### src/rtl/gate_seq_ctrl.sv
// Self-test sequencer for the 2-input, 6-function gate datapath.
// Optional macro GATE_SEQ_LOOP_EN: Start held in DONE re-runs the sweep with flags accumulating.
module gate_seq_ctrl #(
    parameter int HOLD_CYCLES = 4,
    parameter int CNT_W       = 8
) (
    input  logic       CLK,
    input  logic       RST,
    input  logic       Start,
    output logic [1:0] Gate_In,
    input  logic [5:0] Gate_Out,
    output logic       Busy,
    output logic       Done,
    output logic       Pass,
    output logic [5:0] Err_Mask,
    output logic [1:0] Err_Vec,
    output logic [1:0] dbg_state
);

    // Start is a level request with no ready: it is sampled only in IDLE
    // (or in DONE with the loop option); Busy high means a request is ignored.
    typedef enum logic [1:0] {
        IDLE = 2'd0,
        RUN  = 2'd1,
        DONE = 2'd2
    } state_t;

    localparam logic [CNT_W-1:0] LAST = CNT_W'(HOLD_CYCLES - 1);

    state_t           state;
    logic [CNT_W-1:0] count;
    logic [5:0]       expected;
    logic [5:0]       diff;
    logic [5:0]       mask_next;

    // Golden truth table, bits 5..0 = XNOR, XOR, NOR, OR, NAND, AND
    always_comb begin
        expected = 6'h2A;
        case (Gate_In)
            2'b00:   expected = 6'h2A;
            2'b01:   expected = 6'h16;
            2'b10:   expected = 6'h16;
            default: expected = 6'h25;
        endcase
        diff      = Gate_Out ^ expected;
        mask_next = Err_Mask | diff;
    end

    assign dbg_state = state;

    always_ff @(posedge CLK or posedge RST) begin
        if (RST) begin
            state    <= IDLE;
            count    <= '0;
            Gate_In  <= 2'b00;
            Busy     <= 1'b0;
            Done     <= 1'b0;
            Pass     <= 1'b0;
            Err_Mask <= 6'h00;
            Err_Vec  <= 2'b00;
        end else begin
            case (state)
                IDLE: begin
                    Done <= 1'b0;
                    if (Start) begin
                        state    <= RUN;
                        Busy     <= 1'b1;
                        Gate_In  <= 2'b00;
                        count    <= '0;
                        Err_Mask <= 6'h00;
                        Err_Vec  <= 2'b00;
                        Pass     <= 1'b0;
                    end
                end
                RUN: begin
                    if (count == LAST) begin
                        // Compare at the edge closing the vector's last hold cycle
                        Err_Mask <= mask_next;
                        if (Err_Mask == 6'h00 && diff != 6'h00) begin
                            Err_Vec <= Gate_In;
                        end
                        count <= '0;
                        if (Gate_In != 2'b11) begin
                            Gate_In <= Gate_In + 2'd1;
                        end else begin
                            state   <= DONE;
                            Busy    <= 1'b0;
                            Done    <= 1'b1;
                            Gate_In <= 2'b00;
                            Pass    <= ~|mask_next;
                        end
                    end else begin
                        count <= count + CNT_W'(1);
                    end
                end
                DONE: begin
                    Done <= 1'b0;
`ifdef GATE_SEQ_LOOP_EN
                    if (Start) begin
                        state   <= RUN;
                        Busy    <= 1'b1;
                        Gate_In <= 2'b00;
                        count   <= '0;
                    end else begin
                        state <= IDLE;
                    end
`else
                    state <= IDLE;
`endif
                end
                default: begin
                    state <= IDLE;
                    Busy  <= 1'b0;
                    Done  <= 1'b0;
                end
            endcase
        end
    end

endmodule

### config.mk
export PLATFORM = ihp-sg13g2
export DESIGN_NAME = gate_seq_ctrl
export DESIGN_NICKNAME = d
export VERILOG_FILES = /design/src/rtl/gate_seq_ctrl.sv
export SDC_FILE = /design/constraint.sdc
export NUM_CORES = 1
export LEC_CHECK = 0
export ABC_AREA = 1
export BUFFER_PORTS_ARGS = -buffer_cell sg13g2_buf_2
export CORE_UTILIZATION = 35
export CTS_BUF_LIST = sg13g2_buf_8
export CTS_CLUSTER_SIZE = 4
export DETAILED_ROUTE_END_ITERATION = 8
export GPL_ROUTABILITY_DRIVEN = 0
export PLACE_DENSITY_LB_ADDON = 0.15
export SYNTH_ARGS = -nofsm -noshare
export SYNTH_HDL_FRONTEND = slang
export SYNTH_SLANG_ARGS = --single-unit
### constraint.sdc
create_clock -name CLK -period 2.5 [get_ports CLK]
set_input_delay 0.5 -clock CLK [delete_from_list [all_inputs] [get_ports CLK]]
set_output_delay 0.5 -clock CLK [all_outputs]
set_load 0.02 [all_outputs]
; Word-level counts from Yosys, hierarchy flattened
; Index checks and enable logic that the tools add are counted.
[op_classes]
add_sub_neg = 2
eq_ne = 10
muxes = 29
n_bitwise = 3
reduce_logical = 16
[ops]
columns = op, n
row1 = $pmux W6 S2, 2
row2 = $mux W2, 8
row3 = $mux W8, 2
row4 = $pmux W8 S2, 1
row5 = $mux W6, 2
row6 = $pmux W2 S2, 3
row7 = $reduce_and A4 Y1, 3
row8 = $ne A2 B2 Y1 const B, 5
row9 = $mux W1, 9
row10 = $add A8 B1 Y8 const B, 1
row11 = $eq A8 B2 Y1 const B, 1
row12 = $logic_not A6 Y1, 1
row13 = $or A6 B6 Y6, 1
row14 = $reduce_and A3 Y1, 2
row15 = $reduce_bool A6 Y1, 1
row16 = $reduce_or A6 Y1, 1
row17 = $xor A6 B6 Y6, 1
row18 = $eq A2 B1 Y1 const B, 2
row19 = $eq A2 B2 Y1 const B, 2
row20 = $logic_not A2 Y1, 2
row21 = $reduce_and A2 Y1, 2
row22 = $pmux W1 S3, 1
row23 = $add A2 B1 Y2 const B, 1
row24 = $pmux W1 S2, 1
row25 = other kinds (5), 5
[totals]
regBits = 23
in_bits = 9

; Longest topological paths before layout
; Gate-level depths: netlist (run 1).
[logic_depth]
depth_word = 10
depth_mapped = 9
mapped_depth_nobuf = 9

; Worst setup path after synthesis (run 1)
; Ideal clock, no wire load.
[synth_path]
path_type = input port to flip-flop
start = in Start
end = reg Err_Vec[0]
setup_ps = 120
arrival_time_ps = 1069
t_required_ps = 2380
path_slack_ps = 1311
stages = 7
path_cell_list = inv_1 a21oi_2 nand2_1 buf_2 a21oi_1 nand4_1 nand2_1
[synth_via]
elab_chain_len = 2
[synth_lines]
columns = item, line_no
row1 = from (decl), 9  ; input logic Start,
row2 = $ne A2 B2 Y1 (no source line), -
row3 = $reduce_and A4 Y1 (no source line), -
row4 = to (signal assigned), 80  ; Err_Vec <= Gate_In;
row5 = to (decl), 16  ; output logic [1:0] Err_Vec,
; No other way between the ends.
; A chain may end at the register's enable or synchronous reset.

; Final worst setup path (run 1)
[layout_path]
start = in Start
end = reg Err_Vec[1]
; The elaborated chain is that of the path after synthesis.

==> metrics, run 1 <==
Initial Utilization 36.3%; Reg2Reg Launch Point dbg_state[0]; post-DR wirelength/cell 23.1 µm; Clock Sinks 23; DRT Pass-1 Iters 6; Die H 113 µm; r2r worst-path depth 6; top post-synthesis cells by area dfrbpq_1, nand2_1, nor2_1; hpwl dp 3300 µm; Yosys top cell area share 52.8%; row cnt 20; RSZ-0062 raised after global routing false; IO buf count 23; clk_skew 0.00265 ns; largest area contributor in the netlist dfrbpq_1; Area Overhead vs Synth 16.5%; Synth warnings 1; WP data arrival 1.33 ns; Cell Area, Synth 0.00214 mm²; DRT iter0 DRCs 40; clk root buf buf_8; final wirelength 4030 µm; final hold viol count 0; area of the multi-input gates 862 µm²; fillers 397; H-Tree Level Count 2; syn_nets 151; Worst-path clk slew 0.03 ns; Gate Count Post-Synth 142; Via density 5.79; R2R Setup Slk 1.35 ns; Finish-stage setup viols 0; setup bufs post-CTS 0; worst min-delay path class reg -> reg; most common cell in the netlist dfrbpq_1; IO Count 24; required time of the critical path 2.53 ns; n_diodes 0; layout cell share with drive strength beyond 1 21.8%; ys flop type dfrbpq_1; critical path class in -> reg; post-synthesis cell type count 21; Nets 184; register area 0.00113 mm²; CTS tree done; core area 0.00588 mm²; setup TNS 0 ns; largest net degree at the start of global routing 9; Seq/Total Area, Yosys 52.8%; Mean Syn Cell Area 15.0 µm²; Slew @ Worst Pin 0.305 ns; min cycle time layout 1.30 ns; power per cell area 295 mW/mm²; first-pass GRT wire length 6650 µm; Vias 1008; hold buffers post-CTS 0; status finished, final reports clean; RR Endpoint Pass; max frequency 767 MHz; clk buf depth 2; Pleak 0.217 µW; max-fanout violation count 0; max capacitance violation total 0; hold_ws 0.293 ns; Hold Path Origin Err_Mask[3]; Critical Path Start Type input pin; largest fanout on the critical path 7; vias in the first global route 1052; leading cell types by count after synthesis dfrbpq_1, inv_1, nand2_1; antenna viol nets, final 0; Die W 113 µm; # DRC 0; TritonCTS Buffers 5; CP Capture Type flop; Hold Path Stages 2; die area 0.0128 mm²; Peak VDD IR 1.33 mV; post_cts resized 0; slew margin rel. 87.8%; grt ovf 0; Total Routing Usage GR 4.90%; Final Slew Violations 0; register bit total from synthesis 23; Clock Latency Late Sink 0.14 ns; Final Cycle Share 52.1%; Hold EP Err_Mask[3]; initial antenna violation count 0; number of tapcells 0
layer usage:
layer	global-route usage (%)	vias to the layer above	routed length [µm]
Metal5	0	-	0
Metal4	0.379	0	88
Metal3	7.68	17	1760
Metal2	12.1	451	2170
Metal1	-	540	-
sequential cells by signal, summed over array words and instances, names as in the netlist:
name and flops:
Err_Mask 6, Done 1, dbg_state 2, Gate_In 2
Pass 1, Err_Vec 2, count 8, Busy 1
stage by stage:
| stage | total power (µW) | cell area (µm²) | cells | utilization (%) | setup WS (ns) |
|---|---|---|---|---|---|
| after global placement | 501 | 2360 | 168 | 40.2 | 1.07 |
| final | 733 | 2490 | 174 | 42.3 | 1.20 |
| after floorplan | 493 | 2140 | 142 | - | 1.31 |
| after global routing | 755 | 2490 | 174 | 42.3 | 1.11 |
| after detailed placement | 501 | 2360 | 168 | 40.2 | 1.05 |
| after CTS | 741 | 2490 | 174 | 42.3 | 1.20 |
worst max path at each step:
| stage | start | end | slack [ns] | depth (start not counted) |
|---|---|---|---|---|
| 6_report | Start | Err_Vec[1] | 1.20 | 9 |
| 5_1_grt | Start | Err_Vec[1] | 1.11 | 9 |
| 3_3_place_gp | Start | Err_Vec[1] | 1.07 | 9 |
| 2_1_floorplan | Start | Err_Vec[0] | 1.31 | 7 |
| 3_5_place_dp | Start | Busy | 1.05 | 8 |
| 4_1_cts | Start | Busy | 1.20 | 8 |
final cells by class:
type	count	area share, %
multi-input combinational	94	34.6
sequential	23	45.3
timing repair buffer	27	9.56
inverter	24	5.54
clock buffer	5	4.74
clock inverter	1	0.219
cell families (layout without fill, tap and decap cells):
logic type / Yosys count / after routing / share of synthesized area (%)
buffers and inverters: 25 / 57 / 6.88
AOI/OAI and AO/OA: 19 / 19 / 8.50
xor gates and xnor gates: 7 / 7 / 4.76
DFF: 23 / 23 / 52.8
and+or+nand+nor: 68 / 68 / 27.1
layout by cell type, fill, tap and decap left out, drive strengths merged:
master	instances
nand3	10
o21ai	5
nand4	5
a21oi	13
nor2	20
nor2b	1
inv	25
buf	32
nand2	23
dfrbpq	23
xnor2	5
xor2	2
nor4	3
nor3	5
nand2b	1
a21o	1
report_power, final:
part	switching, µW	internal, µW
combinational	10.5	6.92
clock	87.1	148
sequential	0	480
total	97.6	635
critical path: stages:
cell and delay [ns]:
buf_2 0.05, inv_1 0.03, a21oi_2 0.11, nand2_1 0.15, buf_1 0.17, nand2_2 0.09
nand3_1 0.11, nand3_1 0.06, nand2_1 0.05
Note: power is estimated with default switching activity, not from simulation.
==> inputs of run 2 (changes only) <==
clock period = 1.2 ns   (was 2.5 ns; I/O delays follow)
==> run 2 against run 1 <==
Against the previous run: cell count increased by 5.2%; largest power group unchanged; via count increased by 2.3%; worst setup slack got worse by 1.1 ns; die area unchanged.
==> metrics, run 2 (synthesized netlist as in run 1, its figures left out) <==
hold_ws 0.296 ns (+0.00309 ns); Finish-stage setup viols 0 (unchanged); cells along the critical path buf_1 > nor2_2 > xnor2_1 > nand2_1 > nor2_1 > nand2_1 > nand3_1 > nand3_1 > nand2_1; register area 0.00113 mm² (unchanged); die area 0.0128 mm² (unchanged); power per cell area 597 mW/mm² (+100%); row cnt 20 (unchanged); DRT iter0 DRCs 39 (-2.5%); Die H 113 µm (unchanged); total power 1530 µW (+110%); IO Count 24 (unchanged); clk buf depth 2 (unchanged); Hold Path Origin Err_Vec[1]; cell mode on critical path nand2_1; core area 0.00588 mm² (unchanged); Final Cycle Share 89.6%; min cycle time layout 1.08 ns; final wirelength 3960 µm (-1.6%); largest net degree at the start of global routing 9 (unchanged); Biggest register count; Via density 5.63 (-2.7%); Reg2Reg Launch Point Gate_In[1]; max-fanout violation count 0 (unchanged); Die W 113 µm (unchanged); largest fanout on the critical path 5 (-2); Nets 193 (+4.9%); Metal4 GRT Util 0% (-0.38 points); Metal2 Use GR 11.5% (-0.64 points); TritonCTS Buffers 5 (unchanged); crit path buf inv count 1 (-2); biggest regs count x8, Err_Mask x6; H-Tree Level Count 2 (unchanged); n_diodes 0 (unchanged); CP max-delay cell dfrbpq_1; first-pass GRT wire length 6430 µm (-3.3%); hpwl dp 3220 µm (-2.4%); RSZ-0062 raised after global routing false; clk_skew 0.00148 ns (-0.00116 ns); required time of the critical path 1.22 ns (-1.31 ns); layout cell share with drive strength beyond 1 23.0% (+1.1 points); post-route cell area 0.00256 mm² (+3.1%); Total Routing Usage GR 4.62% (-0.28 points); Worst-path clk slew 0.03 ns (about the same); vias in the first global route 1036 (-1.5%); slew margin rel. 91.6% (+3.8 points); WP data arrival 1.10 ns (-0.23 ns); Area Overhead vs Synth 20.1%; max reg flops 8 (unchanged); grt ovf 0 (unchanged); Clock Sinks 23 (unchanged); IO buf count 23 (unchanged); post-DR wirelength/cell 21.6 µm (-6.5%); antenna viol nets, final 0 (unchanged); Peak VDD IR 3.07 mV (+130%); DRT Pass-1 Iters 3 (-3); most frequent cells in the layout buf_2, dfrbpq_1, inv_1, nand2_1, nor2_1; setup TNS 0 ns (unchanged); # DRC 0 (unchanged); fillers 388 (-2.3%); worst min-delay path class reg -> reg; CP Capture Type flop; hold buffers post-CTS 0 (unchanged); number of tapcells 0 (unchanged); Initial Utilization 36.3% (unchanged); max frequency 930 MHz; clk root buf buf_8; final hold viol count 0 (unchanged); area of the multi-input gates 869 µm² (+0.84%); initial antenna violation count 0 (unchanged); CP max stage delay 0.21 ns (+0.04 ns); critical path class reg -> reg; Critical Path Start Type flop; max capacitance violation total 0 (unchanged); commonest non-fill, non-tap cell in the layout buf_2; Metal3 Use GR 7.48% (-0.20 points); Pleak 0.215 µW (-1.1%); Clock Latency Late Sink 0.14 ns (about the same); CP Launch Point Gate_In[1]; Slew @ Worst Pin 0.211 ns (-0.0941 ns); Final Slew Violations 0 (unchanged); Vias 1031 (+2.3%); status finished, final reports clean; Post-DP Area 0.00241 mm² (+2.0%); Core Util, Final 43.6% (+1.3 points); global route hottest layer Metal2; CTS tree done; Top delay family on crit path simple AND/OR/NAND/NOR gates
## run 2: changes by cell type in the layout (fill, tap and decap cells not counted)
cell     previous run  this run
nand2_1            19        17
buf_2              23        25
buf_1               4        11
nand2_2             4         6
## run 2: timing repair
item | 4_1_cts | 5_1_grt
resized for setup | 0 | 2
hold endpoints to repair | 0 | 0
setup endpoints to repair | 0 | 3
setup buffers | 0 | 3
## run 2: tightest hold or removal path: cells and delay by family, from the launching register on
kind,cells,cell delay [ns]
flops,1,0.18
simple gates,2,0.08
## run 2: path summary, 6_finish.rpt
path / slack, ns / depth (start not counted) / to
worst max register to register: 0.12 / 9 / Err_Vec[1]
min in group asynchronous: 0.39 / 2 / Gate_In[1]
worst min register to register: 0.30 / 2 / Err_Vec[1]
max in group asynchronous: 0.60 / 3 / Err_Mask[5]
worst max-delay path: 0.12 / 9 / Err_Vec[1]
worst min-delay path: 0.30 / 2 / Err_Vec[1]
## run 2: power breakdown
group / switching [µW] / total, µW / internal [µW]
Combinational: 22.2 / 37.5 / 15.3
Clock: 185 / 494 / 309
Sequential: 0 / 999 / 999
Total: 207 / 1530 / 1320
## run 2: routing by layer
metal | up-vias | routed length [µm]
Metal3 | 2 | 1810
Metal1 | 564 | -
Metal4 | 0 | 18
Metal5 | - | 0
Metal2 | 465 | 2130
## run 2: cell type report
class                   instances  share of cell area (%)
flip-flops and latches         23                    43.9
multi-input cells              94                    33.9
repair buffers                 36                    12.0
clock inverters                 1                   0.212
clock buffers                   5                    4.60
inverters                      24                    5.38
## run 2: metrics by stage
| stage | setup WS (ns) | std cells |
|---|---|---|
| global placement | 0.0532 | 174 |
| floorplan | 0.196 | 142 |
| finish | 0.125 | 183 |
| detailed placement | 0.0319 | 174 |
| global route | 0.00574 | 183 |
| CTS | 0.0825 | 180 |
==> inputs of run 3 (changes only) <==
CTS_CLUSTER_DIAMETER = 40   (was unset)
PLACE_DENSITY_LB_ADDON = 0.1   (was 0.15)
==> run 3 against run 2 <==
Against the previous run: fmax is 1.3% lower; utilization grew 0.46 points; register-to-register slack about the same; critical path type unchanged; critical endpoint unchanged; largest power group unchanged.
==> metrics, run 3 (synthesized netlist as in run 1, its figures left out) <==
vias in the first global route 1113 (+7.4%); setup TNS 0 ns (unchanged); IO Count 24 (unchanged); Final Slew Violations 0 (unchanged); hold buffers post-CTS 0 (unchanged); max reg flops 8 (unchanged); slew margin rel. 91.1% (-0.52 points); Die W 113 µm (unchanged); clk_skew 0.00206 ns (+0.000579 ns); Peak VDD IR 3.01 mV (-2.0%); Metal2 WL 2280 µm (+7.0%); n_diodes 0 (unchanged); Via density 5.59 (-0.85%); power per cell area 596 mW/mm² (-0.27%); DRT Pass-1 Iters 4 (+1); critical path class reg -> reg; pre-CTS WS 0.105 ns (+0.0735 ns); largest net degree at the start of global routing 9 (unchanged); IO buf count 23 (unchanged); largest fanout on the critical path 5 (unchanged); required time of the critical path 1.23 ns (about the same); status finished, final reports clean; Critical Path Start Type flop; Vias 1039 (+0.78%); clk root buf buf_8; # DRC 0 (unchanged); hold_ws 0.293 ns (-0.00274 ns); Total Routing Usage GR 4.93% (+0.31 points); total power 1540 µW (+0.79%); max capacitance violation total 0 (unchanged); row cnt 20 (unchanged); DRT iter0 DRCs 55 (+41%); Finish-stage setup viols 0 (unchanged); Area Overhead vs Synth 21.3%; first-pass GRT wire length 6690 µm (+4.0%); commonest non-fill, non-tap cell in the layout buf_2; RSZ-0062 raised after global routing false; initial antenna violation count 0 (unchanged); number of tapcells 0 (unchanged); core area 0.00588 mm² (unchanged); hpwl dp 3170 µm (-1.7%); CP Capture Type flop; Clock Latency Late Sink 0.14 ns (about the same); Metal4 wire len 28 µm (+56%); final hold viol count 0 (unchanged); Nets 196 (+1.6%); Slew @ Worst Pin 0.224 ns (+0.0131 ns); biggest regs count x8, Err_Mask x6; Clock Sinks 23 (unchanged); wire length on Metal3 1810 µm (-0.33%); max frequency 918 MHz (-1.3%); Biggest register count; final wirelength 4110 µm (+3.9%); antenna viol nets, final 0 (unchanged); Post-DP Area 0.00243 mm² (+0.98%); post-DR wirelength/cell 22.1 µm (+2.2%); layout cell share with drive strength beyond 1 22.6% (-0.37 points); clk buf depth 2 (unchanged); max-fanout violation count 0 (unchanged); CTS tree done; Pleak 0.213 µW (-0.78%); fillers 380 (-2.1%); Final Cycle Share 90.8% (+1.2 points); post-route cell area 0.00259 mm² (+1.1%); TritonCTS Buffers 5 (unchanged); H-Tree Level Count 2 (unchanged); Worst-path clk slew 0.03 ns (about the same); worst min-delay path class reg -> reg; min cycle time layout 1.09 ns (+0.0141 ns); worst setup margin 0.111 ns (-0.0141 ns); die area 0.0128 mm² (unchanged); WP data arrival 1.12 ns (+0.02 ns); grt ovf 0 (unchanged); most frequent cells in the layout buf_2, dfrbpq_1, inv_1, nand2_1, nor2_1; Initial Utilization 36.3% (unchanged); Die H 113 µm (unchanged)
run 3: cell count changes in the layout (fill, tap and decap cells not counted), sizes merged:
cell,delta
buf,+3
run 3: layout make-up:
type / count / area, µm² / share of cell area, %
clock inverter: 1 / 5.44 / 0.210
timing repair buffer: 39 / 330 / 12.7
sequential: 23 / 1130 / 43.5
inverter: 24 / 138 / 5.32
multi-input combinational: 94 / 873 / 33.7
clock buffer: 5 / 118 / 4.55
run 3: timing repair:
item | CTS | global route
resized for setup | 0 | 1
setup buffers | 0 | 3
hold endpoints to repair | 0 | 0
setup endpoints to repair | 0 | 3
run 3: worst paths after layout:
| path | from | to | slack (ns) | cells past startpoint |
|---|---|---|---|---|
| min | Err_Vec[0] | Err_Vec[0] | 0.29 | 2 |
| max in group asynchronous | RST | Err_Mask[1] | 0.48 | 4 |
| max reg2reg | Gate_In[1] | Err_Vec[1] | 0.11 | 9 |
| min in group asynchronous | RST | Gate_In[0] | 0.31 | 2 |
| max | Gate_In[1] | Err_Vec[1] | 0.11 | 9 |
| min reg2reg | Err_Vec[0] | Err_Vec[0] | 0.29 | 2 |
run 3: where the power goes:
group	internal [µW]	switching, µW
Sequential	999	0
Clock	310	196
Combinational	15.6	22.7
Total	1320	218
run 3: critical path, stage by stage (launching register included):
cell and delay [ns]:
dfrbpq_1 0.22, buf_1 0.10, nor2_2 0.10, xnor2_1 0.12
nand2_1 0.08, nor2_1 0.06, nand2_1 0.10, nand3_1 0.07
nand3_1 0.08, nand2_1 0.04
run 3: metrics by stage:
step                std cells  util [%]
finish                    186      44.1
global route              186      44.1
CTS                       183      43.5
detailed placement        177      41.4
global placement          177      41.4
floorplan                 142         -
run 3: per-layer routing:
layer,global-route usage (%),share of wire [%],vias to the layer above
Metal1,-,-,565
Metal2,12.6,55,466
Metal3,7.62,44,8
Metal4,0.0757,0.68,0
Metal5,0,0,-
